===== src/rtl/div_pkg.sv =====
// ============================================================================
//  Module      : div_pkg
//  Description : Shared defaults, FSM state type and counter sizing for the
//                sequential restoring divider.
//  Revision    : 1.0 - initial release
// ============================================================================
`default_nettype none

package div_pkg;

    localparam int DIVIDEND_W_DEF = 32;
    localparam int DIVISOR_W_DEF  = 16;

    // Iteration counter must be able to hold the value DIVIDEND_W itself
    function automatic int cnt_width(input int w);
        return $clog2(w + 1);
    endfunction

    localparam int CNT_W_DEF = $clog2(DIVIDEND_W_DEF + 1);

    typedef enum logic [1:0] {
        ST_IDLE = 2'd0,
        ST_RUN  = 2'd1,
        ST_DONE = 2'd2
    } state_t;

endpackage

`default_nettype wire


===== src/rtl/div_step.sv =====
// ============================================================================
//  Module      : div_step
//  Description : One combinational radix-2 restoring division iteration.
//                Shifts the partial remainder left, brings in the next
//                dividend bit and subtracts the divisor when it fits.
//  Revision    : 1.0 - initial release
// ============================================================================
`default_nettype none

module div_step #(
    parameter int DIVISOR_W = 16
) (
    input  logic [DIVISOR_W:0]   i_prem,
    input  logic                 i_bit,
    input  logic [DIVISOR_W-1:0] i_divisor,
    output logic [DIVISOR_W:0]   o_prem,
    output logic                 o_qbit
);

    logic [DIVISOR_W+1:0] w_shift;
    logic [DIVISOR_W:0]   w_diff;
    logic                 w_take;

    // Compare on the full shifted value so a zero divisor (where the partial
    // remainder can grow into its top bit) still behaves consistently.
    always_comb begin
        w_shift = {i_prem, i_bit};
        w_take  = (w_shift >= {2'b00, i_divisor});
        w_diff  = w_shift[DIVISOR_W:0] - {1'b0, i_divisor};
        o_qbit  = w_take;
        o_prem  = w_take ? w_diff : w_shift[DIVISOR_W:0];
    end

endmodule

`default_nettype wire


===== src/rtl/seq_divider.sv =====
// ============================================================================
//  Module      : seq_divider
//  Description : Sequential unsigned restoring divider, one quotient bit per
//                clock. IDLE -> RUN (DIVIDEND_W steps) -> DONE -> IDLE.
//                Optional macro SEQ_DIVIDER_DIVZERO_EN: a zero divisor is
//                short-circuited to DONE and flagged on div_by_zero.
//  Revision    : 1.0 - initial release
// ============================================================================
`default_nettype none

module seq_divider
    import div_pkg::*;
#(
    parameter int DIVIDEND_W = DIVIDEND_W_DEF,
    parameter int DIVISOR_W  = DIVISOR_W_DEF
) (
    input  logic                  clk,
    input  logic                  rst,
    input  logic                  start,
    input  logic [DIVIDEND_W-1:0] dividend,
    input  logic [DIVISOR_W-1:0]  divisor,
    output logic [DIVIDEND_W-1:0] quotient,
    output logic [DIVISOR_W-1:0]  remainder,
    output logic                  done,
    output logic                  busy,
    output logic                  div_by_zero
);

    localparam int CNT_W = cnt_width(DIVIDEND_W);
    localparam logic [CNT_W-1:0] c_LAST = CNT_W'(DIVIDEND_W);

    state_t                  r_state;
    state_t                  w_state_next;
    logic [DIVIDEND_W-1:0]   r_dvd;      // dividend shifting out, quotient shifting in
    logic [DIVISOR_W-1:0]    r_dvs;
    logic [DIVISOR_W:0]      r_prem;
    logic [CNT_W-1:0]        r_cnt;
    logic [DIVIDEND_W-1:0]   r_quot;
    logic [DIVISOR_W-1:0]    r_rem;
    logic                    r_dbz;
    logic [DIVISOR_W:0]      w_prem_next;
    logic                    w_qbit;
    logic                    w_zero_dvs;

    assign w_zero_dvs = (r_dvs == '0);

    div_step #(
        .DIVISOR_W (DIVISOR_W)
    ) u_step (
        .i_prem    (r_prem),
        .i_bit     (r_dvd[DIVIDEND_W-1]),
        .i_divisor (r_dvs),
        .o_prem    (w_prem_next),
        .o_qbit    (w_qbit)
    );

    // State register
    always_ff @(posedge clk or posedge rst) begin
        if (rst) begin
            r_state <= ST_IDLE;
        end else begin
            r_state <= w_state_next;
        end
    end

    // Next-state logic; RUN steps while the counter is below DIVIDEND_W and
    // leaves on the cycle the counter reaches it, so results come from registers
    always_comb begin
        w_state_next = r_state;
        case (r_state)
            ST_IDLE: if (start) w_state_next = ST_RUN;
            ST_RUN: begin
`ifdef SEQ_DIVIDER_DIVZERO_EN
                if (w_zero_dvs) w_state_next = ST_DONE;
                else
`endif
                if (r_cnt == c_LAST) w_state_next = ST_DONE;
            end
            ST_DONE: w_state_next = ST_IDLE;
            default: w_state_next = ST_IDLE;
        endcase
    end

    // Status outputs decoded from state
    always_comb begin
        done = 1'b0;
        busy = 1'b0;
        case (r_state)
            ST_RUN:  busy = 1'b1;
            ST_DONE: begin
                busy = 1'b1;
                done = 1'b1;
            end
            default: begin
                busy = 1'b0;
                done = 1'b0;
            end
        endcase
    end

    // Datapath: operand capture, iteration, and result latch on DONE entry
    always_ff @(posedge clk or posedge rst) begin
        if (rst) begin
            r_dvd  <= '0;
            r_dvs  <= '0;
            r_prem <= '0;
            r_cnt  <= '0;
            r_quot <= '0;
            r_rem  <= '0;
            r_dbz  <= 1'b0;
        end else begin
            case (r_state)
                ST_IDLE: begin
                    if (start) begin
                        r_dvd  <= dividend;
                        r_dvs  <= divisor;
                        r_prem <= '0;
                        r_cnt  <= '0;
                    end
                end
                ST_RUN: begin
`ifdef SEQ_DIVIDER_DIVZERO_EN
                    if (w_zero_dvs) begin
                        r_quot <= '1;
                        r_rem  <= r_dvd[DIVISOR_W-1:0];
                        r_dbz  <= 1'b1;
                    end else
`endif
                    if (r_cnt == c_LAST) begin
                        r_quot <= r_dvd;
                        r_rem  <= r_prem[DIVISOR_W-1:0];
                        r_dbz  <= 1'b0;
                    end else begin
                        r_dvd  <= {r_dvd[DIVIDEND_W-2:0], w_qbit};
                        r_prem <= w_prem_next;
                        r_cnt  <= r_cnt + CNT_W'(1);
                    end
                end
                default: begin
                    r_cnt <= r_cnt;
                end
            endcase
        end
    end

    assign quotient  = r_quot;
    assign remainder = r_rem;

`ifdef SEQ_DIVIDER_DIVZERO_EN
    assign div_by_zero = r_dbz;
`else
    // Flag register is kept for reset symmetry but never reaches the port
    assign div_by_zero = 1'b0 & r_dbz;
`endif

endmodule

`default_nettype wire


===== config.mk =====
export PLATFORM = ihp-sg13g2
export DESIGN_NAME = seq_divider
export DESIGN_NICKNAME = d
export VERILOG_FILES = /design/src/rtl/div_pkg.sv /design/src/rtl/div_step.sv /design/src/rtl/seq_divider.sv
export SDC_FILE = /design/constraint.sdc
export NUM_CORES = 1
export LEC_CHECK = 0
export ABC_CLOCK_PERIOD_IN_PS = 4570
export BUFFER_PORTS_ARGS = -buffer_cell sg13g2_buf_2
export CORE_ASPECT_RATIO = 2
export CORE_UTILIZATION = 60
export CTS_BUF_LIST = sg13g2_buf_8
export CTS_CLUSTER_DIAMETER = 100
export DETAILED_ROUTE_END_ITERATION = 8
export PLACE_DENSITY = 0.83
export SYNTH_ARGS = -nofsm -noshare
export SYNTH_HDL_FRONTEND = slang
export SYNTH_SLANG_ARGS = --single-unit

===== constraint.sdc =====
create_clock -name clk -period 4.57 [get_ports clk]
set_input_delay 0.6855 -clock clk [delete_from_list [all_inputs] [get_ports clk]]
set_output_delay 0.6855 -clock clk [all_outputs]
set_load 0.005 [all_outputs]

Word level (Yosys, flattened, before mapping)
Index checks and enable logic that the tools add are counted.
{"block": "classes", "addsub": 2, "order_cmp": 1, "eq_ne": 6, "n_mux": 15, "reduce_logical": 7}
{"operator": "32-bit 2-to-1 mux", "count": 2}
{"operator": "32-bit case mux with 2 select lines", "count": 1}
{"operator": "17-bit 2-to-1 mux", "count": 3}
{"operator": "17-bit case mux with 2 select lines", "count": 1}
{"operator": "18-bit by 16-bit greater-or-equal comparator with 1-bit output", "count": 1}
{"operator": "17-bit by 16-bit subtractor with 17-bit output", "count": 1}
{"operator": "6-bit 2-to-1 mux", "count": 2}
{"operator": "6-bit case mux with 2 select lines", "count": 1}
{"operator": "6-bit by 1-bit adder with 6-bit output (second input constant)", "count": 1}
{"operator": "6-bit == test (second input constant)", "count": 1}
{"operator": "2-bit != test (second input constant)", "count": 3}
{"operator": "2-bit AND reduction", "count": 3}
{"operator": "2-bit 2-to-1 mux", "count": 2}
{"operator": "2-bit case mux with 2 select lines", "count": 1}
{"operator": "3-bit AND reduction", "count": 1}
{"operator": "2-bit by 1-bit == test with 1-bit output (second input constant)", "count": 1}
{"operator": "2-bit == test (second input constant)", "count": 1}
{"operator": "2-bit zero test", "count": 1}
{"operator": "1-bit 2-to-1 mux", "count": 2}
{"operator": "2-bit nonzero test", "count": 1}
{"operator": "2-bit OR reduction", "count": 1}
{"block": "word_totals", "regBits": 121, "in_bits": 51, "out_inout_bits": 51, "elab_cells": 38}

Logic depth before layout (Yosys ltp)
Gate-level depths: netlist (run 1).
{"block": "depth", "ltp_word": 4, "mapped_depth": 13}

By module
A second synthesis (run 1) with hierarchy kept.
{"block": "unflattened", "hier_cells": 676, "area_unflattened_um2": 11572.1}
{"module": "seq_divider", "n_inst": 1, "cells_each": 467, "area_each_um2": 9414.9, "seq_area_each_um2": 5927.6}
{"module": "div_step", "n_inst": 1, "cells_each": 209, "area_each_um2": 2157.2, "seq_area_each_um2": 0.0}

Worst setup path before layout (run 1)
OpenSTA, ideal clock, no wires.
{"block": "synth_timing", "path_kind": "register to register", "startpoint": "register r_dvd[31]", "endpoint": "register r_prem[15]", "arrival_ns": 1.594, "required_ns": 4.439, "setup_slack_ns": 2.845, "stages_incl_launch_ff": 14, "cell_sequence": "dfrbpq_1 > buf_8 > nand2b_2 > a221oi_1 > or4_1 > buf_8 > a21oi_2 > a221oi_1 > nand3_1 > a21oi_2 > buf_8 > buf_16 > nand3b_1 > nand4_1"}
{"block": "synth_between", "elab_chain_cells": 4}
{"element": "from (decl)", "line": "seq_divider.sv:34", "source": "logic [DIVIDEND_W-1:0] r_dvd;"}
{"element": "from (signal assigned)", "line": "seq_divider.sv:115", "source": "r_dvd <= dividend;"}
{"element": "from (signal assigned)", "line": "seq_divider.sv:134", "source": "r_dvd <= {r_dvd[DIVIDEND_W-2:0], w_qbit};"}
{"element": "17-bit by 16-bit subtractor with 17-bit output / 18-bit by 16-bit greater-or-equal comparator with 1-bit output (equally long branches)", "line": "div_step.sv:29, div_step.sv:28"}
{"element": "17-bit 2-to-1 mux (*)", "line": "div_step.sv:31", "source": "o_prem = w_take ? w_diff : w_shift[DIVISOR_W:0];"}
{"element": "17-bit 2-to-1 mux (*)", "line": "seq_divider.sv:129", "source": "if (r_cnt == c_LAST) begin"}
{"element": "17-bit case mux with 2 select lines (*)", "line": "seq_divider.sv:112", "source": "case (r_state)"}
{"element": "to (signal assigned)", "line": "seq_divider.sv:135", "source": "r_prem <= w_prem_next;"}
{"element": "to (decl)", "line": "seq_divider.sv:36", "source": "logic [DIVISOR_W:0] r_prem;"}
Every way passes the cells marked *; elsewhere a longest branch is shown, timed or not. The select of a mux whose other input is x is not followed.
A chain may end at the register's enable or synchronous reset.

Worst setup path in the final report (run 1)
{"block": "layout_timing", "startpoint": "register r_prem[5]", "endpoint": "register r_prem[2]"}
{"block": "layout_between", "elab_chain_cells": 4}
{"element": "18-bit by 16-bit greater-or-equal comparator with 1-bit output", "line": "div_step.sv:28", "source": "w_take = (w_shift >= {2'b00, i_divisor});"}
{"element": "17-bit 2-to-1 mux", "line": "div_step.sv:31"}
{"element": "17-bit 2-to-1 mux", "line": "seq_divider.sv:129"}
{"element": "17-bit case mux with 2 select lines", "line": "seq_divider.sv:112"}
Every way passes these cells. The select of a mux whose other input is x is not followed.

==> results of run 1 <==
## critical path, cell delays in order (launching register included)
cell and delay, ns:
dfrbpq_1 0.20, buf_1 0.12, nand2b_1 0.07, nand4_1 0.11
o21ai_1 0.29, a21oi_2 0.12, a221oi_1 0.24, nand3_1 0.21
a21oi_2 0.18, buf_1 0.21, buf_1 0.17, buf_1 0.13
o21ai_1 0.09, nand3_1 0.05
## cell usage after synthesis
master / number / share of area (%)
nor4_1: 3 / 0.29
nor2b_1: 15 / 1.2
nor2_1: 48 / 3.1
and4_1: 2 / 0.26
or2_2: 1 / 0.097
inv_2: 1 / 0.065
and2_1: 17 / 1.4
buf_1: 39 / 2.5
or2_1: 4 / 0.32
nand4_1: 8 / 0.78
or3_1: 1 / 0.11
or4_1: 11 / 1.4
inv_1: 36 / 1.7
a21oi_1: 15 / 1.2
a221oi_1: 10 / 1.3
nand2b_1: 21 / 1.7
nand2_2: 1 / 0.097
a21o_1: 4 / 0.45
xor2_1: 3 / 0.39
xnor2_1: 11 / 1.4
buf_2: 2 / 0.16
a21oi_2: 3 / 0.39
dfrbpq_1: 121 / 53
or4_2: 6 / 0.87
and3_1: 1 / 0.11
nand2b_2: 2 / 0.26
buf_16: 2 / 0.81
nand3_1: 27 / 2.2
buf_8: 7 / 1.5
a22oi_1: 23 / 2.2
mux2_2: 1 / 0.18
nand2_1: 62 / 4.0
o21ai_1: 79 / 6.4
buf_4: 2 / 0.26
nor3_1: 18 / 1.5
mux2_1: 35 / 5.7
tielo: 1 / 0.065
nand3b_1: 8 / 0.90
## kinds of logic (layout without fill, tap and decap cells)
| family | count (synthesis) | in the layout |
|---|---|---|
| buffers and inverters | 89 | 257 |
| DFF | 121 | 121 |
| and+or+nand+nor | 256 | 256 |
| xor gates and xnor gates | 14 | 14 |
| muxes | 36 | 36 |
| other | 1 | 1 |
| AOI/OAI and AO/OA | 134 | 134 |
## per-layer routing
metal	wire length [um]	part of all wire [%]	track usage [%]
Metal2	12150	55	28.73
Metal3	8459	38	13.63
Metal4	1526	6.9	0.7999
Metal5	34	0.15	0
## metrics by stage
stage	instance area (um^2)	instances	hold slack [ns]	total power, uW	worst slack (ns)
2_1_floorplan	11230	651	0.2702	3586	1.604
3_3_place_gp	12020	763	0.2726	3804	2.414
3_5_place_dp	12020	763	0.2768	3887	2.291
4_1_cts	13210	819	0.2837	5051	2.270
5_1_grt	13210	819	0.2962	5324	2.025
6_report	13210	819	0.2824	5052	2.250
## flip-flops by register name (all words and copies together) (netlist names)
signal,cells
r_dvd,32
r_prem,17
remainder,16
quotient,32
r_cnt,6
r_dvs,16
r_state,2
## worst paths after layout
check	startpoint	endpoint	slack, ns
max in group asynchronous	rst	quotient[13]	2.64
worst min register to register	remainder[0]	remainder[0]	0.28
worst min-delay path	remainder[0]	remainder[0]	0.28
worst max-delay path	r_prem[5]	r_prem[2]	2.25
worst max register to register	r_prem[5]	r_prem[2]	2.25
min in group asynchronous	rst	r_dvd[25]	0.77
## power by group through the flow
stage / Clock, uW / Combinational, uW / Sequential, uW
final: 1140 / 1550 / 2360
after global routing: 1200 / 1720 / 2400
after CTS: 1150 / 1540 / 2360
after detailed placement: 0 / 1520 / 2360
after global placement: 0 / 1460 / 2340
after floorplan: 0 / 1320 / 2260
## area by class of cell
cell class | count | area [um^2] | area share, %
clock inverter | 7 | 38.10 | 0.2884
clock buffer | 49 | 1156 | 8.748
multi-input combinational | 440 | 4509 | 34.13
timing repair buffer | 164 | 1372 | 10.38
sequential | 121 | 5928 | 44.86
inverter | 37 | 203.2 | 1.538
tie | 1 | 7.258 | 0.05493
==> key figures, run 1 <==
Status
  • Status: finished, violations left
  • Failing checks: max-fanout violations

Die
  • Die Ht: 228.5 um
  • Initial core utilization: 61.60%
  • IO Pins: 102
  • Taps Inserted: 0
  • Core Box Area: 18,230 um^2
  • Row count: 50
  • Die width: 131.8 um
  • Die area: 30,100 um^2

CTS
  • Post-CTS setup repair buffer count: 0
  • Hold bufs inserted after CTS: 0
  • TritonCTS Buffers: 49
  • Clk slew on worst S/H paths: 0.02 ns
  • CTS Buffer Depth: 3
  • Clock latency on the worst-skew pair: 0.30 ns
  • CTS tree: built
  • H-tree depth: 5
  • CTS Sinks: 121
  • Post-cts resize count: 0
  • Root buf cell: buf_8

Global route
  • Gr usage total: 10.27%
  • Grt ovf: 0
  • First-pass GRT wire length: 34,900 um
  • Number of global-route vias before repair: 5,283
  • Antenna violations before repair: 0
  • Largest net degree at the start of global routing: 17

Routing
  • Initial detailed-routing violation count: 506
  • Final wirelength: 22,170 um
  • WL/cell: 27.06 um
  • Post-route ant nets: 0
  • Vias after detailed routing: 5,433
  • DR vias/cell: 6.634
  • Post-route DRC: 0
  • 1st-pass router iterations: 4

Power and ir drop
  • Gate power share: 30.7%
  • Clock power frac: 22.6%
  • Pwr Density: 382.3 nW/um^2
  • Psw: 1438 uW
  • Pint: 3613 uW
  • Peak supply drop: 4.505 mV
  • Flop pwr share: 46.7%
  • Net Sw Frac: 28.47%
  • Pleak: 0.4138 uW

Yosys
  • Synth unique cells: 38
  • Largest family of logic cells by synthesized area: simple AND/OR/NAND/NOR gates
  • Post-synthesis sequential area ratio: 52.77%
  • Synth Register Bits: 121
  • Post-synthesis xor/xnor area fraction: 1.809%
  • Synth Warn #: 1
  • Fraction of synthesized area in multiplexers: 5.831%
  • Synth Area per Inst: 17.25 um^2
  • Simple-Gate Fraction of Synth Area: 20.55%
  • Mapped cell area: 11,230 um^2
  • Complex-gate fraction of the synthesized area: 11.95%
  • Net Count, Synth: 702
  • Post-synthesis cell count: 651

Cells and area
  • Most common cell after layout, fill and taps aside: dfrbpq_1
  • Most frequent cells in the layout: dfrbpq_1, buf_2, o21ai_1
  • FILL cells: 808
  • Final nets: 865
  • Share of layout cells above drive strength 1: 20.02%
  • Area Growth Syn to Fin: 17.62%
  • Ant. Diodes: 0
  • Final core occ: 72.46%

STA
  • Achievable Freq: 431.0 MHz
  • Period utilisation layout: 50.77%
  • Least-Margin Pin Slew: 0.3245 ns
  • Final setup fails: 0
  • Final hold vios: 0
  • RSZ-0062 raised after global routing: no
  • Worst rel slew slack: 87.06%
  • Slew Limit Fails: 0
  • Max-fanout violation count: 1
  • Shortest period the worst path allows: 2.320 ns
  • Clock skew: 0.004615 ns
  • Setup_tns: 0 ns

Critical path
  • Number of cells on the worst reg-to-reg path: 13
  • Startpoint Class: flop
  • Critical path required time: 4.74 ns
  • Arr. time, crit path: 2.49 ns
  • CP Class: reg2reg
  • Critical Path End Type: flop
  • Max Fanout on Critical Path: 8

Placement
  • DP Wirelength: 16,920 um
  • Port-buffer cells: 100
  • Routability Congestion: 0.5079

Min path
  • Worst hold path type: reg2reg
  • WHS Path Cells: 2

Flow run
  • # Max-Cap Violations: 0
Note: power is estimated with default switching activity, not from simulation.
==> run 2, diff against run 1 <==
- ABC_AREA: default -> 1
- ABC_CLOCK_PERIOD_IN_PS: 4570 -> 1900
- CORE_UTILIZATION: 60 -> 52
- PLACE_DENSITY: 0.83 -> 0.77
- clock period: 4.57 -> 1.9 ns (I/O delays scaled with it)
==> key figures, run 2 <==
Min path
  • WHS Path Cells: 3 (+1)
  • Hold path start: divisor[4]
  • Hold Crit Endpoint: r_dvs[4]
  • Worst hold path type: in2reg

Power and ir drop
  • Pleak: 0.5042 uW (+22%)
  • Psw: 3383 uW (+140%)
  • Pint: 8785 uW (+140%)
  • Gate power share: 30.9% (+0.2 points)
  • Clock power frac: 22.6% (about the same)
  • Net Sw Frac: 27.80% (-0.67 points)
  • Flop pwr share: 46.6% (about the same)
  • Pwr Density: 954.5 nW/um^2 (+150%)
  • Peak supply drop: 16.39 mV (+260%)

Status
  • Status: finished, violations left
  • Failing checks: max-fanout violations, negative setup slack

Routing
  • Final wirelength: 20,230 um (-8.7%)
  • Post-route DRC: 0 (unchanged)
  • 1st-pass router iterations: 4 (unchanged)
  • DR vias/cell: 5.962 (-10%)
  • Initial detailed-routing violation count: 334 (-34%)
  • WL/cell: 24.74 um (-8.6%)
  • Vias after detailed routing: 4,877 (-10%)
  • Post-route ant nets: 0 (unchanged)

CTS
  • H-tree depth: 5 (unchanged)
  • CTS tree: built
  • TritonCTS Buffers: 49 (unchanged)
  • Hold bufs inserted after CTS: 0 (unchanged)
  • Clock latency on the worst-skew pair: 0.30 ns (about the same)
  • Root buf cell: buf_8
  • CTS Buffer Depth: 3 (unchanged)
  • Clk slew on worst S/H paths: 0.02 ns (about the same)
  • CTS Sinks: 121 (unchanged)

Critical path
  • CP Class: reg2reg
  • R2R Path End: r_prem[3]
  • Critical Path End Type: flop
  • CP max-delay cell: dfrbpq_2
  • Max Fanout on Critical Path: 7 (-1)
  • Most used cell, CP: nand2_2
  • Top cell family by delay on the critical path: simple AND/OR/NAND/NOR gates
  • Worst path depth: 26 (+13)
  • Buf/Inv on CP: 3 (-1)
  • Worst reg2reg setup slack: -0.03 ns (-2.27 ns)
  • CP max stage delay: 0.20 ns (-0.09 ns)
  • Startpoint Class: flop
  • Number of cells on the worst reg-to-reg path: 26 (+13)
  • Critical path required time: 2.05 ns (-2.69 ns)
  • Arr. time, crit path: 2.08 ns (-0.41 ns)
  • Worst r2r src: r_dvs[0]

STA
  • Shortest period the worst path allows: 1.925 ns (-0.3950 ns)
  • Least-Margin Pin Slew: 0.2292 ns (-0.09534 ns)
  • Period utilisation layout: 101.3% (+51 points)
  • Clock skew: 0.008997 ns (+0.004382 ns)
  • Final setup fails: 1 (+1)
  • Final hold vios: 0 (unchanged)
  • RSZ-0062 raised after global routing: yes
  • Slew Limit Fails: 0 (unchanged)
  • Achievable Freq: 519.4 MHz (+21%)
  • Max-fanout violation count: 1 (unchanged)
  • Worst rel slew slack: 90.86% (+3.8 points)
  • Final WS setup: -0.02520 ns (-2.275 ns)

Cells and area
  • Area Growth Syn to Fin: 24.69%
  • Share of layout cells above drive strength 1: 23.47% (+3.4 points)
  • Final nets: 864 (-0.12%)
  • Ant. Diodes: 0 (unchanged)
  • Design Area, Final: 12,750 um^2 (-3.5%)
  • Final Non-Filler Cells: 818 (-0.12%)
  • Most frequent cells in the layout: dfrbpq_1, buf_2, nor2_1, buf_1
  • Most common cell after layout, fill and taps aside: dfrbpq_1

Global route
  • Number of global-route vias before repair: 4,946 (-6.4%)
  • Gr usage total: 8.988% (-1.3 points)
  • Largest net degree at the start of global routing: 17 (unchanged)
  • Antenna violations before repair: 0 (unchanged)
  • Grt ovf: 0 (unchanged)
  • First-pass GRT wire length: 32,130 um (-7.9%)

Yosys
  • Synth top area share: 57.98% (+5.2 points)
  • Simple-Gate Fraction of Synth Area: 15.87% (-4.7 points)
  • Post-synthesis cell count: 613 (-5.8%)
  • Complex-gate fraction of the synthesized area: 14.63% (+2.7 points)
  • Net Count, Synth: 664 (-5.4%)
  • Synth Warn #: 1 (unchanged)
  • Largest family of logic cells by synthesized area: simple AND/OR/NAND/NOR gates
  • Synth Area per Inst: 16.68 um^2 (-3.3%)
  • Post-synthesis sequential area ratio: 57.98% (+5.2 points)
  • Synth top cells by count: dfrbpq_1, nand2_1, nor2_1
  • Synth unique cells: 28 (-26%)
  • Mapped cell area: 10,220 um^2 (-9.0%)
  • Fraction of synthesized area in multiplexers: 1.775% (-4.1 points)
  • Top_reg_cell synth: dfrbpq_1
  • Most common cell in the netlist: dfrbpq_1
  • Synth top area cells: dfrbpq_1, a21oi_1, nand2_1, nor2_1, o21ai_1
  • Post-synth top area cell: dfrbpq_1
  • Post-synthesis xor/xnor area fraction: 2.698% (+0.89 points)
  • Synth Register Bits: 121 (unchanged)

Placement
  • Pre-CTS WS: -0.05602 ns (-2.347 ns)
  • DP Wirelength: 15,250 um (-9.9%)
  • Port-buffer cells: 100 (unchanged)
  • Placed Area: 11,320 um^2 (-5.8%)
  • Routability Congestion: 0.5212 (+2.6%)
  • Inst Count DP: 747 (-2.1%)

Die
  • Core Box Area: 19,440 um^2 (+6.6%)
  • Die Ht: 233.3 um (+2.1%)
  • Initial core utilization: 52.60% (-9.0 points)
  • Die area: 31,300 um^2 (+4.0%)
  • Die width: 134.2 um (+1.8%)
  • Row count: 52 (+4.0%)
  • IO Pins: 102 (unchanged)
  • Taps Inserted: 0 (unchanged)

Flow run
  • # Max-Cap Violations: 0 (unchanged)
[run 2: changes by cell type after synthesis, sizes merged, moves of 18 or more]
cell   delta
mux2     -26
nor2     +29
nand2    +32
inv      +33
a21oi    +51
buf      -18
o21ai    -33
[run 2: worst max path at each step]
stage              from         end  slack [ns]
4_1_cts        r_dvs[0]   r_prem[0]        0.01
3_3_place_gp   r_dvs[0]   r_prem[0]       0.005
5_1_grt        r_dvs[0]   r_prem[3]       -0.23
3_5_place_dp   r_dvs[0]   r_prem[0]       -0.06
6_report       r_dvs[0]   r_prem[3]       -0.03
2_1_floorplan  r_dvs[0]  r_prem[15]        0.21
[run 2: logic make-up (layout without fill, tap and decap cells)]
| kind of cell | Yosys count | count (layout) |
|---|---|---|
| xor gates and xnor gates | 19 | 19 |
| muxes | 10 | 10 |
| AOI/OAI and AO/OA | 152 | 152 |
| other | 1 | 1 |
| and+or+nand+nor | 206 | 206 |
| DFF | 121 | 121 |
| buffers and inverters | 104 | 309 |
[run 2: worst register-to-register path, stage delays in order (launching register included)]
cell,delay (ns)
dfrbpq_2,0.20
inv_4,0.03
nor2_2,0.04
o21ai_1,0.12
nand2_1,0.09
nand2_2,0.05
nand2_2,0.04
nand2_2,0.04
nand2_2,0.05
nand2_2,0.04
nand3_1,0.10
nand2_2,0.05
nand3_1,0.09
nand2_2,0.06
nand2_2,0.05
nand2_2,0.04
nand2_2,0.05
nand2_2,0.04
nand2_2,0.05
nand2_2,0.04
nand2_2,0.07
nand2_2,0.11
buf_8,0.11
inv_8,0.03
nand2_2,0.03
nand3_1,0.10
o21ai_1,0.07
[run 2: per-stage QoR]
stage / setup TNS (ns) / total power [uW] / hold WS [ns] / util (%)
floorplan: 0 / 8039 / 0.2714 / -
global placement: 0 / 8869 / 0.2841 / 58.24
detailed placement: -0.5161 / 9030 / 0.2901 / 58.24
CTS: 0 / 11890 / 0.1413 / 64.67
global route: -2.759 / 12860 / 0.1437 / 65.59
finish: -0.02520 / 12170 / 0.1548 / 65.59
[run 2: final cells by class]
class	instances	area, um^2
Inverter	70	402.8
Sequential cell	121	5929
Clock inverter	7	38.10
Multi-Input combinational cell	387	3632
Clock buffer	49	1156
Timing Repair Buffer	183	1582
Tie cell	1	7.258
Fill cell	978	6688
[run 2: per-layer routing]
layer	track usage, %	vias to the layer above	part of all wire, %	routed length, um
Metal5	0	-	0.13	26
Metal1	-	2524	-	-
Metal3	12.39	128	40	8038
Metal4	0	3	3.7	755
Metal2	24.86	2222	56	11410
[run 2: repair_timing]
| action | 4_1_cts | 5_1_grt |
|---|---|---|
| endpoints found under the setup margin | 15 | 18 |
| endpoints found under the hold margin | 0 | 0 |
| setup buffers | 3 | 12 |
| gates resized for setup | 3 | 18 |
| pin swaps | 1 | 8 |
[run 2: power groups by stage]
| stage | clock network (uW) | logic, uW | registers, uW |
|---|---|---|---|
| after floorplan | 0 | 2470 | 5570 |
| after CTS | 2770 | 3450 | 5670 |
| after global placement | 0 | 3210 | 5650 |
| after global routing | 2900 | 4190 | 5770 |
| final | 2750 | 3760 | 5670 |
| after detailed placement | 0 | 3340 | 5690 |
==> run 3, diff against run 2 <==
- ABC_CLOCK_PERIOD_IN_PS: 1900 -> 2000
- CORE_UTILIZATION: 52 -> 57
- PLACE_DENSITY: 0.77 -> 0.8
- clock period: 1.9 -> 2 ns (I/O delays scaled with it)
==> key figures, run 3 (same netlist as run 2, synthesis figures left out) <==
Critical path
  • Critical Path End Type: flop
  • Max Fanout on Critical Path: 8 (+1)
  • CP Capture Point: r_prem[0]
  • Worst r2r src: r_dvs[0]
  • Critical path origin: r_dvs[0]
  • CP max stage delay: 0.20 ns (about the same)
  • Startpoint Class: flop
  • CP Class: reg2reg
  • Worst reg2reg setup slack: 0.07 ns (+0.10 ns)
  • Most used cell, CP: nand2_2
  • R2R Path End: r_prem[0]
  • CP max-delay cell: dfrbpq_2
  • Buf/Inv on CP: 2 (-1)
  • Arr. time, crit path: 2.10 ns (+0.02 ns)
  • Worst path depth: 26 (unchanged)
  • Critical path required time: 2.17 ns (+0.12 ns)
  • Number of cells on the worst reg-to-reg path: 26 (unchanged)
  • Top cell family by delay on the critical path: simple AND/OR/NAND/NOR gates

CTS
  • CTS Buffer Depth: 3 (unchanged)
  • Root buf cell: buf_8
  • H-tree depth: 5 (unchanged)
  • Clk slew on worst S/H paths: 0.02 ns (about the same)
  • CTS Sinks: 121 (unchanged)
  • Hold bufs inserted after CTS: 0 (unchanged)
  • Clock latency on the worst-skew pair: 0.30 ns (about the same)
  • CTS tree: built
  • TritonCTS Buffers: 49 (unchanged)

Power and ir drop
  • Peak supply drop: 21.86 mV (+33%)
  • Pwr Total: 11,490 uW (-5.5%)
  • Pwr Density: 907.4 nW/um^2 (-4.9%)
  • Pleak: 0.3908 uW (-23%)

Die
  • Core Box Area: 17,430 um^2 (-10%)
  • Taps Inserted: 0 (unchanged)
  • Die area: 29,110 um^2 (-7.0%)
  • Die width: 129.7 um (-3.3%)
  • Die Ht: 224.4 um (-3.8%)
  • Initial core utilization: 58.67% (+6.1 points)
  • IO Pins: 102 (unchanged)
  • Row count: 49 (-5.8%)

Cells and area
  • Ant. Diodes: 0 (unchanged)
  • Area Growth Syn to Fin: 23.89%
  • Most frequent cells in the layout: dfrbpq_1, buf_2, nor2_1, nand2_1, inv_1
  • Most common cell after layout, fill and taps aside: dfrbpq_1
  • Final Non-Filler Cells: 811 (-0.86%)
  • Share of layout cells above drive strength 1: 23.80% (+0.33 points)
  • FILL cells: 787 (-20%)
  • Final nets: 857 (-0.81%)

Global route
  • Gr usage total: 9.521% (+0.53 points)
  • Grt ovf: 0 (unchanged)
  • First-pass GRT wire length: 31,970 um (-0.49%)
  • Number of global-route vias before repair: 4,990 (+0.89%)
  • Largest net degree at the start of global routing: 17 (unchanged)
  • Antenna violations before repair: 0 (unchanged)

STA
  • Max-fanout violation count: 1 (unchanged)
  • Final hold vios: 0 (unchanged)
  • Least-Margin Pin Slew: 0.2517 ns (+0.02254 ns)
  • Slew Limit Fails: 0 (unchanged)
  • Final setup fails: 0 (-1)
  • Clock skew: 0.01086 ns (+0.001868 ns)
  • Period utilisation layout: 96.45% (-4.9 points)
  • Shortest period the worst path allows: 1.929 ns (+0.003712 ns)
  • Final WS setup: 0.07109 ns (+0.09629 ns)
  • Achievable Freq: 518.4 MHz (-0.19%)
  • Worst rel slew slack: 89.96% (-0.90 points)

Status
  • Failing checks: max-fanout violations
  • Status: finished, violations left

Placement
  • DP Wirelength: 14,960 um (-1.9%)
  • Port-buffer cells: 100 (unchanged)
  • Inst Count DP: 743 (-0.54%)
  • Routability Congestion: 0.5437 (+4.3%)
  • Pre-CTS WS: 0.02200 ns (+0.07803 ns)

Routing
  • Post-route DRC: 0 (unchanged)
  • Post-route ant nets: 0 (unchanged)
  • Initial detailed-routing violation count: 246 (-26%)
  • 1st-pass router iterations: 5 (+1)
  • Final wirelength: 20,260 um (+0.10%)
  • Vias after detailed routing: 4,905 (+0.57%)
  • WL/cell: 24.98 um (+0.97%)
  • DR vias/cell: 6.048 (+1.4%)

Min path
  • Worst hold path type: in2reg
  • Hold path start: divisor[2]

Flow run
  • # Max-Cap Violations: 0 (unchanged)
[run 3: cell types whose count changed in the layout (fill, tap and decap cells not counted), sizes merged]
cell / before / now
buf: 232 / 225
[run 3: power breakdown]
group	switching [uW]	total [uW]	internal [uW]
registers	456	5410	4950
logic	1930	3470	1540
clock network	821	2620	1800
[run 3: through the flow]
| step | TNS [ns] | utilization, % | area (um^2) | hold slack [ns] |
|---|---|---|---|---|
| 2_1_floorplan | 0 | - | 10230 | 0.2714 |
| 3_3_place_gp | 0 | 64.82 | 11290 | 0.2848 |
| 3_5_place_dp | 0 | 64.82 | 11290 | 0.2873 |
| 4_1_cts | 0 | 71.67 | 12490 | 0.1548 |
| 5_1_grt | -0.6370 | 72.69 | 12670 | 0.1388 |
| 6_report | 0 | 72.69 | 12670 | 0.1704 |
[run 3: worst min-delay path, stage by stage]
cell and delay [ns]:
buf_2 0.06, nand2_1 0.04, o21ai_1 0.04
[run 3: what timing repair did]
item	CTS	global route
setup buffers	0	12
setup endpoints to repair	0	20
resized for setup	0	20
[run 3: layer usage]
| metal | GRT usage (%) | vias up | routed length, um |
|---|---|---|---|
| Metal4 | 0.2875 | 3 | 830 |
| Metal1 | - | 2509 | - |
| Metal2 | 26.21 | 2261 | 11370 |
| Metal5 | 0 | - | 23 |
| Metal3 | 13.31 | 132 | 8030 |
[run 3: worst min-delay path by stage]
stage,end,cells past startpoint
floorplan,r_prem[8],2
global placement,r_prem[8],2
detailed placement,r_prem[8],2
CTS,r_dvs[2],3
global route,r_dvs[2],3
finish,r_dvs[2],3
[run 3: area by class of cell]
type | count | area, um^2 | share of cell area, %
flip-flops and latches | 121 | 5935 | 46.86
multi-input cells | 387 | 3616 | 28.55
repair buffers | 176 | 1519 | 11.99
clock buffers | 49 | 1156 | 9.125
inverters | 70 | 395.5 | 3.123
clock inverters | 7 | 38.10 | 0.3008
tie cells | 1 | 7.258 | 0.05730
